File: src/rtl/unidade_controle_multiciclo_if.sv
// ----------------------------------------------------------------------------
// unidade_controle_multiciclo_if
//   Bundle between the multi-cycle control FSM and the RV64 datapath
//   (PC, IR, ula64, register file, data memory).
//
//   Datapath -> control (status):
//     opcode[6:0]   IR[6:0]
//     funct3[2:0]   IR[14:12]
//     funct7_5      IR[30]
//     igual         ULA equal flag (A == B)
//     mem_rdy       memory finished the current read/write this cycle
//   Control -> datapath (commands):
//     reset_wire    datapath register reset
//     pcWrite       PC load enable
//     pcSrc         PC source: 0 ULA result, 1 ALUOut
//     irWrite       IR load enable
//     memRead       memory read request
//     memWrite      memory write request
//     iOrD          memory address: 0 PC, 1 ALUOut
//     writeReg      register file write enable
//     memToReg[1:0] writeback source: 0 ALUOut, 1 MDR, 2 immediate
//     loadAB        latch register file outputs into A/B
//     loadAluOut    latch ULA result into ALUOut
//     aluSrcA       ULA A input: 0 PC, 1 A
//     aluSrcB[1:0]  ULA B input: 0 B, 1 const 4, 2 imm, 3 imm<<1
//     operacao[2:0] ULA selector
//     estado[3:0]   current FSM state (debug)
//     erro          FSM is in the sticky error state
//
//   Modports: master = control unit, slave = datapath side.
// ----------------------------------------------------------------------------
interface unidade_controle_multiciclo_if;
    logic [6:0] opcode;
    logic [2:0] funct3;
    logic       funct7_5;
    logic       igual;
    logic       mem_rdy;

    logic       reset_wire;
    logic       pcWrite;
    logic       pcSrc;
    logic       irWrite;
    logic       memRead;
    logic       memWrite;
    logic       iOrD;
    logic       writeReg;
    logic [1:0] memToReg;
    logic       loadAB;
    logic       loadAluOut;
    logic       aluSrcA;
    logic [1:0] aluSrcB;
    logic [2:0] operacao;
    logic [3:0] estado;
    logic       erro;

    modport master (
        input  opcode, funct3, funct7_5, igual, mem_rdy,
        output reset_wire, pcWrite, pcSrc, irWrite, memRead, memWrite, iOrD,
               writeReg, memToReg, loadAB, loadAluOut, aluSrcA, aluSrcB,
               operacao, estado, erro
    );

    modport slave (
        output opcode, funct3, funct7_5, igual, mem_rdy,
        input  reset_wire, pcWrite, pcSrc, irWrite, memRead, memWrite, iOrD,
               writeReg, memToReg, loadAB, loadAluOut, aluSrcA, aluSrcB,
               operacao, estado, erro
    );
endinterface

File: src/rtl/unidade_controle_multiciclo.sv
// ----------------------------------------------------------------------------
// unidade_controle_multiciclo
//   Multi-cycle control FSM for the RV64 datapath. Sequences fetch, decode,
//   execute, memory access and writeback, issuing write enables, mux selects
//   and the ULA selector. Memory accesses use a req/ready handshake, so the
//   FSM stretches to any memory latency.
//
//   Ports:
//     CLK  rising-edge clock
//     RST  asynchronous active-high reset
//     bus  unidade_controle_multiciclo_if.master (status in, commands out)
//
//   Parameter:
//     MEM_TIMEOUT  max cycles a memory request may wait for mem_rdy before
//                  the FSM gives up and enters ERRO (timeout build only)
//
//   Build option:
//     MEM_TIMEOUT_EN  when defined, a wait counter watches FETCH/MEM_LD/
//                     MEM_ST; when undefined the FSM waits forever.
// ----------------------------------------------------------------------------
module unidade_controle_multiciclo #(
    parameter int MEM_TIMEOUT = 15
) (
    input  logic                           CLK,
    input  logic                           RST,
    unidade_controle_multiciclo_if.master  bus
);

    localparam logic [3:0] S_RESET  = 4'd0;
    localparam logic [3:0] S_FETCH  = 4'd1;
    localparam logic [3:0] S_DECODE = 4'd2;
    localparam logic [3:0] S_EXEC_R = 4'd3;
    localparam logic [3:0] S_EXEC_I = 4'd4;
    localparam logic [3:0] S_ADDR   = 4'd5;
    localparam logic [3:0] S_MEM_LD = 4'd6;
    localparam logic [3:0] S_MEM_ST = 4'd7;
    localparam logic [3:0] S_WB     = 4'd8;
    localparam logic [3:0] S_BRANCH = 4'd9;
    localparam logic [3:0] S_ERRO   = 4'd10;

    localparam logic [6:0] OP_R    = 7'b0110011;
    localparam logic [6:0] OP_I    = 7'b0010011;
    localparam logic [6:0] OP_LD   = 7'b0000011;
    localparam logic [6:0] OP_ST   = 7'b0100011;
    localparam logic [6:0] OP_BR   = 7'b1100011;
    localparam logic [6:0] OP_LUI  = 7'b0110111;

    localparam logic [2:0] ULA_ADD = 3'b001;
    localparam logic [2:0] ULA_SUB = 3'b010;
    localparam logic [2:0] ULA_AND = 3'b011;

    logic [3:0] r_state;
    logic [3:0] w_next_state;
    logic [1:0] r_wb_sel;
    logic       w_timeout;

    logic       w_reset_wire;
    logic       w_pc_write;
    logic       w_pc_src;
    logic       w_ir_write;
    logic       w_mem_read;
    logic       w_mem_write;
    logic       w_i_or_d;
    logic       w_write_reg;
    logic [1:0] w_mem_to_reg;
    logic       w_load_ab;
    logic       w_load_alu_out;
    logic       w_alu_src_a;
    logic [1:0] w_alu_src_b;
    logic [2:0] w_operacao;
    logic       w_erro;

`ifdef MEM_TIMEOUT_EN
    localparam int CNT_W = $clog2(MEM_TIMEOUT + 1);

    logic [CNT_W-1:0] r_wait_cnt;
    logic             w_waiting;

    // A request is waiting when the FSM sits in a memory state without ready.
    // mem_rdy on the same cycle the count hits the limit still completes.
    assign w_waiting = ((r_state == S_FETCH) || (r_state == S_MEM_LD) ||
                        (r_state == S_MEM_ST)) && !bus.mem_rdy;
    assign w_timeout = w_waiting && (r_wait_cnt == CNT_W'(MEM_TIMEOUT));

    always_ff @(posedge CLK or posedge RST) begin
        if (RST) begin
            r_wait_cnt <= '0;
        end else if (w_next_state != r_state) begin
            r_wait_cnt <= '0;
        end else if (w_waiting) begin
            r_wait_cnt <= r_wait_cnt + 1'b1;
        end
    end
`else
    logic w_unused_cfg;

    assign w_timeout    = 1'b0;
    assign w_unused_cfg = (MEM_TIMEOUT != 0);
`endif

    always_ff @(posedge CLK or posedge RST) begin
        if (RST) begin
            r_state  <= S_RESET;
            r_wb_sel <= 2'd0;
        end else begin
            r_state <= w_next_state;
            // Writeback source is fixed at dispatch so WB stays purely Moore.
            if (r_state == S_DECODE) begin
                if (bus.opcode == OP_LUI) begin
                    r_wb_sel <= 2'd2;
                end else if (bus.opcode == OP_LD) begin
                    r_wb_sel <= 2'd1;
                end else begin
                    r_wb_sel <= 2'd0;
                end
            end
        end
    end

    always_comb begin
        w_next_state   = r_state;
        w_reset_wire   = 1'b0;
        w_pc_write     = 1'b0;
        w_pc_src       = 1'b0;
        w_ir_write     = 1'b0;
        w_mem_read     = 1'b0;
        w_mem_write    = 1'b0;
        w_i_or_d       = 1'b0;
        w_write_reg    = 1'b0;
        w_mem_to_reg   = 2'd0;
        w_load_ab      = 1'b0;
        w_load_alu_out = 1'b0;
        w_alu_src_a    = 1'b0;
        w_alu_src_b    = 2'd0;
        w_operacao     = 3'b000;
        w_erro         = 1'b0;

        case (r_state)
            S_RESET: begin
                w_reset_wire = 1'b1;
                w_next_state = S_FETCH;
            end

            // PC+4 is computed in the ULA while the fetch is in flight.
            S_FETCH: begin
                w_mem_read  = 1'b1;
                w_alu_src_b = 2'd1;
                w_operacao  = ULA_ADD;
                if (bus.mem_rdy) begin
                    w_ir_write   = 1'b1;
                    w_pc_write   = 1'b1;
                    w_next_state = S_DECODE;
                end else if (w_timeout) begin
                    w_next_state = S_ERRO;
                end
            end

            // Branch target (PC + imm<<1) is precomputed into ALUOut here.
            S_DECODE: begin
                w_load_ab      = 1'b1;
                w_alu_src_b    = 2'd3;
                w_operacao     = ULA_ADD;
                w_load_alu_out = 1'b1;
                case (bus.opcode)
                    OP_R:         w_next_state = S_EXEC_R;
                    OP_I:         w_next_state = S_EXEC_I;
                    OP_LD, OP_ST: w_next_state = S_ADDR;
                    OP_BR:        w_next_state = S_BRANCH;
                    OP_LUI:       w_next_state = S_WB;
                    default:      w_next_state = S_ERRO;
                endcase
            end

            S_EXEC_R: begin
                w_alu_src_a = 1'b1;
                w_alu_src_b = 2'd0;
                if (bus.funct3 == 3'b000) begin
                    w_operacao     = bus.funct7_5 ? ULA_SUB : ULA_ADD;
                    w_load_alu_out = 1'b1;
                    w_next_state   = S_WB;
                end else if (bus.funct3 == 3'b111) begin
                    w_operacao     = ULA_AND;
                    w_load_alu_out = 1'b1;
                    w_next_state   = S_WB;
                end else begin
                    w_next_state = S_ERRO;
                end
            end

            S_EXEC_I: begin
                w_alu_src_a = 1'b1;
                w_alu_src_b = 2'd2;
                w_operacao  = ULA_ADD;
                if (bus.funct3 == 3'b000) begin
                    w_load_alu_out = 1'b1;
                    w_next_state   = S_WB;
                end else begin
                    w_next_state = S_ERRO;
                end
            end

            S_ADDR: begin
                w_alu_src_a    = 1'b1;
                w_alu_src_b    = 2'd2;
                w_operacao     = ULA_ADD;
                w_load_alu_out = 1'b1;
                w_next_state   = (bus.opcode == OP_LD) ? S_MEM_LD : S_MEM_ST;
            end

            S_MEM_LD: begin
                w_mem_read = 1'b1;
                w_i_or_d   = 1'b1;
                if (bus.mem_rdy) begin
                    w_next_state = S_WB;
                end else if (w_timeout) begin
                    w_next_state = S_ERRO;
                end
            end

            S_MEM_ST: begin
                w_mem_write = 1'b1;
                w_i_or_d    = 1'b1;
                if (bus.mem_rdy) begin
                    w_next_state = S_FETCH;
                end else if (w_timeout) begin
                    w_next_state = S_ERRO;
                end
            end

            S_WB: begin
                w_write_reg  = 1'b1;
                w_mem_to_reg = r_wb_sel;
                w_next_state = S_FETCH;
            end

            // Only beq/bne are supported; funct3[0] inverts the equality test.
            S_BRANCH: begin
                w_alu_src_a = 1'b1;
                w_alu_src_b = 2'd0;
                w_operacao  = ULA_SUB;
                if (bus.funct3[2:1] != 2'b00) begin
                    w_next_state = S_ERRO;
                end else begin
                    if (bus.igual ^ bus.funct3[0]) begin
                        w_pc_write = 1'b1;
                        w_pc_src   = 1'b1;
                    end
                    w_next_state = S_FETCH;
                end
            end

            S_ERRO: begin
                w_erro = 1'b1;
            end

            default: begin
                w_next_state = S_ERRO;
            end
        endcase
    end

    assign bus.reset_wire = w_reset_wire;
    assign bus.pcWrite    = w_pc_write;
    assign bus.pcSrc      = w_pc_src;
    assign bus.irWrite    = w_ir_write;
    assign bus.memRead    = w_mem_read;
    assign bus.memWrite   = w_mem_write;
    assign bus.iOrD       = w_i_or_d;
    assign bus.writeReg   = w_write_reg;
    assign bus.memToReg   = w_mem_to_reg;
    assign bus.loadAB     = w_load_ab;
    assign bus.loadAluOut = w_load_alu_out;
    assign bus.aluSrcA    = w_alu_src_a;
    assign bus.aluSrcB    = w_alu_src_b;
    assign bus.operacao   = w_operacao;
    assign bus.estado     = r_state;
    assign bus.erro       = w_erro;

endmodule

File: src/flat_wrapper.sv
// flat-port wrapper written by rule: the top's interface ports become plain ports
module unidade_controle_multiciclo_flat 
#(
    parameter int MEM_TIMEOUT = 15
)
  (CLK, RST, bus_opcode, bus_funct3, bus_funct7_5, bus_igual, bus_mem_rdy, bus_reset_wire, bus_pcWrite, bus_pcSrc, bus_irWrite, bus_memRead, bus_memWrite, bus_iOrD, bus_writeReg, bus_memToReg, bus_loadAB, bus_loadAluOut, bus_aluSrcA, bus_aluSrcB, bus_operacao, bus_estado, bus_erro);
  unidade_controle_multiciclo_if bus_i ();
  input  logic CLK;
  input  logic RST;
  input wire logic [$bits(bus_i.opcode)-1:0] bus_opcode;
  input wire logic [$bits(bus_i.funct3)-1:0] bus_funct3;
  input wire logic [$bits(bus_i.funct7_5)-1:0] bus_funct7_5;
  input wire logic [$bits(bus_i.igual)-1:0] bus_igual;
  input wire logic [$bits(bus_i.mem_rdy)-1:0] bus_mem_rdy;
  output wire logic [$bits(bus_i.reset_wire)-1:0] bus_reset_wire;
  output wire logic [$bits(bus_i.pcWrite)-1:0] bus_pcWrite;
  output wire logic [$bits(bus_i.pcSrc)-1:0] bus_pcSrc;
  output wire logic [$bits(bus_i.irWrite)-1:0] bus_irWrite;
  output wire logic [$bits(bus_i.memRead)-1:0] bus_memRead;
  output wire logic [$bits(bus_i.memWrite)-1:0] bus_memWrite;
  output wire logic [$bits(bus_i.iOrD)-1:0] bus_iOrD;
  output wire logic [$bits(bus_i.writeReg)-1:0] bus_writeReg;
  output wire logic [$bits(bus_i.memToReg)-1:0] bus_memToReg;
  output wire logic [$bits(bus_i.loadAB)-1:0] bus_loadAB;
  output wire logic [$bits(bus_i.loadAluOut)-1:0] bus_loadAluOut;
  output wire logic [$bits(bus_i.aluSrcA)-1:0] bus_aluSrcA;
  output wire logic [$bits(bus_i.aluSrcB)-1:0] bus_aluSrcB;
  output wire logic [$bits(bus_i.operacao)-1:0] bus_operacao;
  output wire logic [$bits(bus_i.estado)-1:0] bus_estado;
  output wire logic [$bits(bus_i.erro)-1:0] bus_erro;
  assign bus_i.opcode = bus_opcode;
  assign bus_i.funct3 = bus_funct3;
  assign bus_i.funct7_5 = bus_funct7_5;
  assign bus_i.igual = bus_igual;
  assign bus_i.mem_rdy = bus_mem_rdy;
  assign bus_reset_wire = bus_i.reset_wire;
  assign bus_pcWrite = bus_i.pcWrite;
  assign bus_pcSrc = bus_i.pcSrc;
  assign bus_irWrite = bus_i.irWrite;
  assign bus_memRead = bus_i.memRead;
  assign bus_memWrite = bus_i.memWrite;
  assign bus_iOrD = bus_i.iOrD;
  assign bus_writeReg = bus_i.writeReg;
  assign bus_memToReg = bus_i.memToReg;
  assign bus_loadAB = bus_i.loadAB;
  assign bus_loadAluOut = bus_i.loadAluOut;
  assign bus_aluSrcA = bus_i.aluSrcA;
  assign bus_aluSrcB = bus_i.aluSrcB;
  assign bus_operacao = bus_i.operacao;
  assign bus_estado = bus_i.estado;
  assign bus_erro = bus_i.erro;
  unidade_controle_multiciclo #(.MEM_TIMEOUT(MEM_TIMEOUT)) u_core (.CLK(CLK), .RST(RST), .bus(bus_i));
endmodule
File: config.mk
export PLATFORM = asap7
export DESIGN_NAME = unidade_controle_multiciclo_flat
export DESIGN_NICKNAME = d
export VERILOG_FILES = /design/src/rtl/unidade_controle_multiciclo_if.sv /design/src/rtl/unidade_controle_multiciclo.sv /design/src/flat_wrapper.sv
export SDC_FILE = /design/constraint.sdc
export NUM_CORES = 1
export LEC_CHECK = 0
export BUFFER_PORTS_ARGS = -buffer_cell BUFx2_ASAP7_75t_R
export CORE_MARGIN = 1
export CORE_UTILIZATION = 49
export CORNER = WC
export DETAILED_ROUTE_END_ITERATION = 8
export PLACE_DENSITY = 0.81
export SYNTH_ARGS = -nofsm -noshare
export SYNTH_HDL_FRONTEND = slang
export SYNTH_SLANG_ARGS = --single-unit
File: constraint.sdc
# times in ps, capacitances in fF
create_clock -name CLK -period 430 [get_ports CLK]
set_input_delay 43 -clock CLK [delete_from_list [all_inputs] [get_ports CLK]]
set_output_delay 43 -clock CLK [all_outputs]
set_load 0.5 [all_outputs]
Word level (Yosys, flattened, before mapping)

Index checks and enable logic that the tools add are counted.
Widths: inputs -> output; s select.

Bits in registers: 6
Latch bits: 0
RAM bits: 0
ROM bits: 0
Input bits: 15
Output and inout port bits: 23
Word-level logic and storage cells: 72
Memories: 0

$add $sub $neg: 0
Multiply operators: 0
Div/mod/pow operators: 0
Order comparisons: 0
Eq/ne operators: 20
Shifts and indexed selects: 0
Mux-type cells: 36
Bitwise operators: 2
Reduce and logical (&&, ||, !) cells: 12

Operator list:

| cell               | number |
|---|---|
| $pmux 4 s10        | 1 |
| $eq 7x6->1 const B | 3 |
| $mux 4             | 5 |
| $pmux 4 s5         | 1 |
| $mux 1             | 18 |
| $eq 4x3->1 const B | 4 |
| $eq 4x4->1 const B | 3 |
| $mux 2             | 6 |
| $reduce_or 2->1    | 6 |
| $pmux 3 s3         | 1 |
| $eq 4x2->1 const B | 2 |
| $reduce_or 4->1    | 2 |
| $eq 7x2->1 const B | 1 |
| $eq 7x5->1 const B | 1 |
| $eq 7x7->1 const B | 1 |
| $ne 2x2->1 const B | 3 |
| $pmux 2 s3         | 1 |
| $eq 4x1->1 const B | 1 |
| $logic_not 4->1    | 1 |
| $reduce_and 4->1   | 1 |
| $eq 3x3->1 const B | 1 |
| $logic_not 3->1    | 1 |
| $mux 3             | 1 |
| $pmux 1 s3         | 1 |
| other kinds (4)    | 4 |

Longest topological paths before layout

Gate-level depths: netlist of run 1.

Depth after elaboration: 4
Mapped depth: 7
Mapped depth without buffers: 6

Worst setup path before layout of run 1

OpenSTA, ideal clock, no wires.

Path kind: register to register
Start point: register u_core.r_state[0], in the netlist u_core.bus.estado[0]
End point: register u_core.r_state[1], in the netlist u_core.bus.estado[1]
Setup time: 37.7 ps
Arrival: 340.4 ps
Required time: 392.3 ps
Path slack: 51.9 ps
Stages on the path, launching flop included: 7
Path buffers: 1
Clock period less this slack: 378.1 ps
Cell sequence: DFFASRHQNx1 -> BUFx6f -> NAND2x2 -> OR3x2 -> OR4x1 -> OA211x2 -> AOI22x1

Word-level cells in the longest chain between the ends: 3
Elaborated cells between the ends (all ways): 18
Those cells by class: 13 x eq/ne; 1 x mux; 1 x bitwise; 3 x reduce/logical

Ends and longest elaborated chain:

| item                                                    | RTL line                           | text |
|---|---|---|
| start, declared                                         | unidade_controle_multiciclo.sv:52  | `logic [3:0] r_state;` |
| start signal, assigned                                  | unidade_controle_multiciclo.sv:106 | `r_state <= w_next_state;` |
| $eq 4x4->1, or another cell as far along                | unidade_controle_multiciclo.sv:138 | `case (r_state)` |
| $reduce_or 2->1 (no line), or another cell as far along | -                                  |  |
| $pmux 4 s10 or $reduce_and 4->1 (tied branches)         | -                                  |  |

Several ways; a longest one is shown, not always the timed one.
A chain may end at the register's enable or synchronous reset.

Worst setup path in the final report of run 1

Start point: register u_core.r_state[0], in the netlist u_core.bus.estado[0]
End point: output bus_pcWrite

Word-level cells in the longest chain between the ends: 2
Elaborated cells between the ends (all ways): 3
Those cells by class: 2 x eq/ne; 1 x mux

Ends and longest elaborated chain:

| item                                     | RTL line                           | text |
|---|---|---|
| $eq 4x4->1 or $eq 4x1->1 (tied branches) | unidade_controle_multiciclo.sv:138 |  |
| $pmux 1 s2 (*)                           | unidade_controle_multiciclo.sv:138 |  |
| end, declared                            | flat_wrapper.sv:16                 | `output wire logic [$bits(bus_i.pcWrite)-1:0] bus_pcWrite;` |

Mark *: on every way between the ends. The rest lies on a longest branch, timed or not.

==> flow_summary.toml, run 1 <==
[status]
status = "finished, final reports clean"

[logic_synthesis]
ys_ff_latch = 6
syn_avg_cell_area_um2 = 0.107
yosysSeqAreaShare_pct = 19.9
synthCells = 107
synth_area_leaders = "DFFASRHQNx1 (20%), AND3x1 (8.4%), NOR2x1 (6.9%)"
synth_top_area_share_pct = 19.9
ys_warn_count = 1
synth_area_um2 = 11.4
synth.distinct_cells = 31
netlist.top_cell.by_area = "DFFASRHQNx1"

[global_routing]
grt_overflow = 0
grt_use_total_pct = 8.26
grt_pass1_wl_um = 478
grt_pass1_vias = 1119
grt_max_degree = 8

[clock_tree]
cts_buffers = 3
clock-sinks = 6
cts_tree = "built"
path_clk_slew_ps = 19
cts-htree-levels = 1
clockBufferDepth = 2
root_buffer = "BUFx2"
clock_latency_ps = 53

[worst_setup_path]
end_kind = "primary output"
slowest_stage = "DFFASRHQNx1"
critPathLaunchType = "flip-flop"
crit_required_ps = 387
critical_path_class = "reg -> out"
r2r_slack_ps = 10
cpPeakStageDelay_ps = 121
crit_fanout = 4
cp.arrival_ps = 380
cp_cell_sequence = "INVx3 > AND2x2 > AND3x1 > AND3x1 > OR2x2 > BUFx2"
crit_family = "simple AND/OR/NAND/NOR gates"
crit_path_frequent_cell = "AND3x1"
crit_buf_inv = 2

[timing]
tns_ps = 0
finalCritPeriodShare_pct = 98.4
setup-violations-final = 0
hold_viol_final = 0
worstMarginPinSlew_ps = 88.7
drv_slew = 0
fin_skew_ps = 2.51
hold_ws_ps = 5.71
slew_headroom_pct = 72.3
clock.fmax_mhz = 2360
rsz0062_at_grt = "true"
period_minus_slack_ps = 423

[route]
vias_per_cell = 6.11
drt_iter0_markers = 33
drtAntennaViolNets = 0
vias = 1167
wl_per_cell_um = 1.57
wirelength_um = 300
firstDrtPassIters = 3
route.detailed.drc = 0

[cells_and_area]
n_antenna_cell = 0
stdcell_area_um2 = 15.9
final_layout_size_suffix_gt1_share_pct = 50.3
layout-area-overhead-vs-synth_pct = 39.4
nets = 174

[floorplanning]
row_count = 17
die_h_um = 6.82
initial_core_util_pct = 52.3
io_pins = 38
core_um2 = 21.8
die_w_um = 6.82
die-area_um2 = 46.6

[flow_run]
drv_cap = 0

[pwr]
ir_drop_mv = 0.932
powerDensity_nw_per_um2 = 1610
finalPower_uw = 25.5
leakage_nw = 239

[placement]
hpwl_um = 242
gp_congestion = 0.502
place_area_um2 = 15.1
port_buffers = 36

[min_path]
hp-class = "in -> async"
-- synth_stat cells --
master / count
AO22x1: 1
AND4x1: 1
OR4x1: 5
NOR2x1: 9
AO32x1: 2
NAND2x2: 1
OAI21x1: 1
DFFASRHQNx1: 6
OR3x1: 7
BUFx6f: 2
AOI22x1: 1
MAJx2: 1
XOR2x2: 1
TIELOx1: 1
AOI21x1: 3
OR3x2: 1
NOR3x1: 1
OR2x2: 4
BUFx3: 1
AND2x2: 4
BUFx2: 4
AO221x1: 1
TIEHIx1: 1
INVx1: 11
INVx3: 2
AND3x1: 11
INVx2: 2
OA21x2: 4
OA211x2: 5
AO21x1: 8
NAND2x1: 5
-- power breakdown --
part	switching (mW)	leakage, nW	internal [mW]	total, mW
Sequential	0	14.7	0.00908	0.00909
Clock	0.00448	2.83	0.00549	0.00998
Combinational	0.00341	222	0.00284	0.00647
Total	0.00790	239	0.0174	0.0255
-- sequential cells by signal, indices dropped and copies added, names as in the netlist --
register and cells:
u_core.r_wb_sel 2, u_core.bus.estado 4
-- cell usage in the layout (no fill, tap or decap), types with 2 or more instances in the layout --
cell type | Yosys | routed
OR3x1 | 7 | 7
AO32x1 | 2 | 2
AO21x1 | 8 | 8
NOR2x1 | 9 | 8
INVx3 | 2 | 2
INVx2 | 2 | 2
OR4x1 | 5 | 5
OA21x2 | 4 | 4
TIEHIx1 | 1 | 6
AND2x2 | 4 | 4
DFFASRHQNx1 | 6 | 6
OA211x2 | 5 | 5
OR2x2 | 4 | 4
AND3x1 | 11 | 10
BUFx2 | 4 | 50
NAND2x1 | 5 | 5
AOI21x1 | 3 | 3
INVx1 | 11 | 11
-- logic make-up after synthesis --
group / share of synthesized area, %
compound gates: 24.7
fa+ha+maj: 1.15
other cells: 0.767
simple gates: 39.6
flops: 19.9
buf+inv: 12.4
xor+xnor: 1.41
-- stage by stage --
stage / cells / util (%) / setup slack (ps)
finish: 191 / 72.9 / 6.82
global route: 191 / 72.9 / -7.25
CTS: 190 / 71.9 / 3.75
detailed placement: 182 / 69.1 / 23.8
global placement: 182 / 69.1 / 32.1
floorplan: 112 / - / 51.9
-- final timing paths --
| path | start | to | cells past startpoint |
|---|---|---|---|
| worst max-delay path | u_core.bus.estado[0] | bus_pcWrite | 6 |
| worst min-delay path | RST | u_core.bus.estado[1] | 2 |
| worst max register to register | u_core.bus.estado[0] | u_core.bus.estado[1] | 6 |
| worst min register to register | u_core.r_wb_sel[1] | u_core.r_wb_sel[1] | 2 |
| max in group asynchronous | RST | u_core.bus.estado[3] | 2 |
| min in group CLK | bus_mem_rdy | u_core.bus.estado[1] | 3 |
-- layer usage --
metal  GRT usage, %  wire [um]
M2             16.4         84
M3             16.9        151
M4             4.58         48
M5             2.54         15
M6                0          0
M7                0          0
-- worst reg2reg max path: cells and delay by family (launching register included) --
kind            cells  stage delay [ps]
simple gates        3              148
compound gates      2               79
flops               1              115
buf+inv             1               45
-- area by class of cell --
type                       count  area, um2
tap                           34      0.991
tie                            7      0.306
multi-input combinational     77       7.70
inverter                      15      0.744
clock buffer                   3      0.219
sequential                     6       2.27
timing repair buffer          49       3.66
fill                         136       5.92
-- what timing repair did --
action                                  in CTS  in global routing
endpoints found under the setup margin       2                  5
setup buffers                                5                  1
hold buffers                                 0                  0
resized for setup                            0                  4
pin swaps                                    1                  1
(Power assumes the default switching activity.)
==> inputs of run 2 (changes only) <==
==> constraint.sdc (replaced) <==
# times in ps, capacitances in fF
create_clock -name CLK -period 430 [get_ports CLK]
set_input_delay 86 -clock CLK [delete_from_list [all_inputs] [get_ports CLK]]
set_output_delay 86 -clock CLK [all_outputs]
set_load 0.5 [all_outputs]
==> run 2 against run 1 <==
  * The run now ends with setup timing unresolved
  * Critical path depth did not move
  * Fmax is 6.5% lower
  * Clock power shrank 2.5%
  * Clock skew rose by 0.55 ps
  * Via count increased by 6.1%
  * Cell count increased by 3.7%
  * Worst setup slack lost 29 ps
  * Combinational power rose by 0.9%
  * Sequential share of layout area fell by 0.81 points
  * Highest routed layer unchanged
==> flow_summary.toml, run 2 (synthesis results as in run 1) <==
[timing]
clock.fmax_mhz = 2210
finalCritPeriodShare_pct = 105
period_minus_slack_ps = 453
drv_slew = 0
fin_skew_ps = 3.06
rsz0062_at_grt = "true"
timing.final.ws_setup_ps = -22.6
hold_viol_final = 0
slew_headroom_pct = 73.8
setup-violations-final = 6
worstMarginPinSlew_ps = 83.9

[worst_setup_path]
crit_fanout = 4
cp.arrival_ps = 367
crit_required_ps = 344
end_kind = "primary output"
cpPeakStageDelay_ps = 112
critical_path_class = "reg -> out"
crit_buf_inv = 2
cp_cell_sequence = "INVx3 > AND2x4 > AND3x2 > OR2x2 > OR3x1 > BUFx3"
crit_family = "simple AND/OR/NAND/NOR gates"
r2r_slack_ps = 23
r2r_start = "u_core.bus.estado[0]"
slowest_stage = "DFFASRHQNx1"
r2r_end = "u_core.bus.estado[2]"
critPathLaunchType = "flip-flop"
reg2regPathDepth = 7

[floorplanning]
row_count = 17
die_w_um = 6.82
die-area_um2 = 46.6
core_um2 = 21.8
io_pins = 38
die_h_um = 6.82
initial_core_util_pct = 52.3

[clock_tree]
path_clk_slew_ps = 19
cts_tree = "built"
clockBufferDepth = 2
clock-sinks = 6
cts_buffers = 3
cts-htree-levels = 1
clock_latency_ps = 52
root_buffer = "BUFx2"

[cells_and_area]
layout-area-overhead-vs-synth_pct = 47.7
most-common-layout-cells = "BUFx2 (44), BUFx3 (12), INVx1 (11), AND3x1 (9)"
final_layout_size_suffix_gt1_share_pct = 53.7
multi_input_area_um2 = 7.83
stdcell_area_um2 = 16.8
seq_area_um2 = 2.27
largest_register_ffs = 4
fin_cells = 198
nets = 181
final_common_cell = "BUFx2"
n_fill_cell = 107
n_antenna_cell = 0

[placement]
hpwl_um = 237
gp_congestion = 0.506
dp_slack_ps = 20.4
port_buffers = 36
place_inst = 185
place_area_um2 = 15.3

[route]
vias = 1238
wl_per_cell_um = 1.56
wirelength_um = 309
drt_iter0_markers = 79
drtAntennaViolNets = 0
firstDrtPassIters = 3
vias_per_cell = 6.25
route.detailed.drc = 0

[global_routing]
grt_overflow = 0
grt_max_degree = 10
grt_use_total_pct = 8.41
grt_pass1_wl_um = 492
grt_pass1_vias = 1175

[pwr]
ir_drop_mv = 0.588
leakage_nw = 279
powerDensity_nw_per_um2 = 1510

[status]
violations = "setup timing"
status = "finished, violations left"

[flow_run]
drv_cap = 0

[min_path]
hp-class = "in -> async"
-- run 2: cell type report --
type,instances,share of cell area (%)
inverters,15,4.42
multi-input cells,77,46.5
tie cells,7,1.82
flip-flops and latches,6,13.5
clock buffers,3,1.30
repair buffers,56,26.6
well taps,34,5.89
-- run 2: routing by layer --
metal	global-route usage, %	wire length, um	up-vias	part of all wire, %
M7	0	0	-	0
M6	0	0	0	0
M5	2.54	18	0	5.8
M4	3.43	48	22	16
M3	18.0	153	127	50
M2	16.9	88	613	28
M1	-	-	476	-
-- run 2: worst max-delay path by stage --
| stage | startpoint | endpoint | slack (ps) | cells after the start |
|---|---|---|---|---|
| 3_3_place_gp | u_core.bus.estado[3] | bus_operacao[0] | 26 | 5 |
| 5_1_grt | u_core.bus.estado[0] | bus_operacao[0] | -31 | 6 |
| 4_1_cts | u_core.bus.estado[0] | bus_pcWrite | -17 | 6 |
| 3_5_place_dp | u_core.bus.estado[3] | bus_operacao[0] | 20 | 6 |
| 2_1_floorplan | u_core.bus.estado[2] | bus_operacao[0] | 26 | 7 |
| 6_report | u_core.bus.estado[0] | bus_operacao[0] | -23 | 6 |
-- run 2: timing repair --
action / 4_1_cts / 5_1_grt
setup buffers: 9 / 2
pin swaps: 6 / 2
gates resized for setup: 10 / 11
setup endpoints to repair: 8 / 13
hold buffers: 0 / 0
-- run 2: worst reg2reg max path, stage delays in order (launching register included) --
cell and delay (ps):
DFFASRHQNx1 112, NAND2x2 24, OR3x2 62, BUFx3 37, BUFx6f 28, OR3x1 44, OA211x2 57, INVx1 14
-- run 2: report_power, final --
group	switching (mW)	internal (mW)	leakage, nW
Clock	0.00424	0.00549	2.83
Combinational	0.00344	0.00284	261
Sequential	0	0.00908	14.7
Total	0.00767	0.0174	279
-- run 2: through the flow --
step	utilization, %	hold WS (ps)	total power [mW]	setup TNS, ps
after floorplan	-	77.0	0.0127	0
after global placement	70.1	108	0.0155	0
after detailed placement	70.1	108	0.0157	0
after CTS	75.5	48.6	0.0254	-61.2
after global routing	77.2	46.4	0.0265	-153
final	77.2	49.5	0.0254	-73.4
==> inputs of run 3 (changes only) <==
- CORE_UTILIZATION: 49 -> 50
- PLACE_DENSITY: 0.81 -> 0.83
- clock period: 430 -> 534 ps (I/O delays scaled with it)
==> run 3 against run 2 <==
  * Worst setup slack improved by 35 ps
  * First-iteration DRC count fell by 67%
  * Global-route usage fell by 0.57 points
  * Combinational power fell by 20%
  * Wire length fell by 9.7%
  * Largest power group unchanged
  * Clock power fell by 16%
  * Total power fell by 18%
  * Register-to-register slack improved by 96 ps
  * Sequential power fell by 20%
  * The run now ends clean
==> flow_summary.toml, run 3 (synthesis results as in run 1) <==
[placement]
dp_slack_ps = 72.1
hpwl_um = 230
gp_congestion = 0.518
port_buffers = 36
place_area_um2 = 14.8
place_inst = 178

[global_routing]
grt_pass1_vias = 1062
grt_pass1_wl_um = 443
grt_use_total_pct = 7.84
grt_max_degree = 13
grt_overflow = 0

[cells_and_area]
largest_register_ffs = 4
n_antenna_cell = 0
final_layout_size_suffix_gt1_share_pct = 46.7
final_core_util_pct = 70.7
stdcell_area_um2 = 15.2
most-common-layout-cells = "BUFx2 (44), INVx1 (11), AND3x1 (11), NOR2x1 (9), AO21x1 (8)"
fin_cells = 184
layout-area-overhead-vs-synth_pct = 33.6
final_common_cell = "BUFx2"
nets = 167

[pwr]
p_int_uw = 14.0
p_seq_share_pct = 35.4
switching_share_pct = 31.1
leakage_nw = 223
p_switching_uw = 6.44
pwr-share-comb_pct = 25.2
ir_drop_mv = 0.566
clock_power_share_pct = 39.3
finalPower_uw = 20.7
powerDensity_nw_per_um2 = 1360

[clock_tree]
clock_latency_ps = 54
ctsResizeCount = 0
cts-htree-levels = 1
cts_buffers = 3
cts_tree = "built"
path_clk_slew_ps = 20
clockBufferDepth = 2
clock-sinks = 6
hold_buffers = 0
root_buffer = "BUFx2"
cts_setup_buffers = 0

[timing]
finalCritPeriodShare_pct = 97.7
clock.fmax_mhz = 1920
tns_ps = 0
slew_headroom_pct = 69.4
rsz0062_at_grt = "false"
fin_skew_ps = 3.42
hold_viol_final = 0
drv_slew = 0
hold_ws_ps = 67.2
period_minus_slack_ps = 521
worstMarginPinSlew_ps = 97.9
timing.final.ws_setup_ps = 12.5
setup-violations-final = 0

[route]
firstDrtPassIters = 2
wirelength_um = 279
vias_per_cell = 6.31
drtAntennaViolNets = 0
vias = 1161
drt_iter0_markers = 26
route.detailed.drc = 0
wl_per_cell_um = 1.52

[worst_setup_path]
crit_required_ps = 427
crit_family = "simple AND/OR/NAND/NOR gates"
cpPeakStageDelay_ps = 126
crit_buf_inv = 3
end_kind = "primary output"
cp-startpoint = "u_core.bus.estado[3]"
r2r_start = "u_core.bus.estado[3]"
cp.arrival_ps = 415
critPathLaunchType = "flip-flop"
crit_fanout = 7
cp_cell_sequence = "INVx2 > OR3x2 > INVx3 > OR2x2 > OR3x1 > BUFx2"
slowest_stage = "DFFASRHQNx1"
r2r_slack_ps = 119
critical_path_class = "reg -> out"

[status]
status = "finished, final reports clean"

[floorplanning]
row_count = 17
die-area_um2 = 45.9
io_pins = 38
die_w_um = 6.78
core_um2 = 21.6
initial_core_util_pct = 52.9
die_h_um = 6.78

[flow_run]
drv_cap = 0

[min_path]
hp-class = "in -> async"
[run 3: cell count changes in the layout (fill, tap and decap cells not counted), sizes merged]
cell,previous run,this run
BUF,59,45
[run 3: layer usage]
metal	routed length, um	GRT usage (%)	vias up
M7	0	0	-
M6	0	0	0
M5	18	3.55	0
M4	44	4.14	22
M3	140	16.9	114
M2	74	13.6	577
M1	-	-	448
[run 3: final cells by class]
class / instances / area, um2
Tap cell: 34 / 0.991
Timing Repair Buffer: 42 / 3.08
Fill cell: 124 / 6.33
Tie cell: 7 / 0.306
Clock buffer: 3 / 0.219
Sequential cell: 6 / 2.27
Multi-Input combinational cell: 77 / 7.63
Inverter: 15 / 0.744
[run 3: power by group through the flow]
stage          registers, mW  logic (mW)  clock network (mW)
6_report             0.00732     0.00522             0.00813
5_1_grt              0.00732     0.00544             0.00854
4_1_cts              0.00732     0.00515             0.00822
3_5_place_dp         0.00747     0.00515                   0
3_3_place_gp         0.00747     0.00508                   0
2_1_floorplan        0.00747     0.00275                   0
[run 3: path summary, 6_finish.rpt]
check | endpoint | cells after the start
worst min register to register | u_core.r_wb_sel[1] | 2
worst min-delay path | u_core.bus.estado[0] | 2
min in group CLK | u_core.bus.estado[1] | 3
max in group asynchronous | u_core.bus.estado[2] | 2
worst max-delay path | bus_operacao[0] | 6
worst max register to register | u_core.bus.estado[1] | 5
[run 3: worst reg2reg max path, delay by kind of cell (launching register included)]
kind | cells | stage delay [ps]
AND/OR/NAND/NOR | 2 | 142
flip-flops | 1 | 121
buffers and inverters | 1 | 43
AO/OA/AOI/OAI | 2 | 80
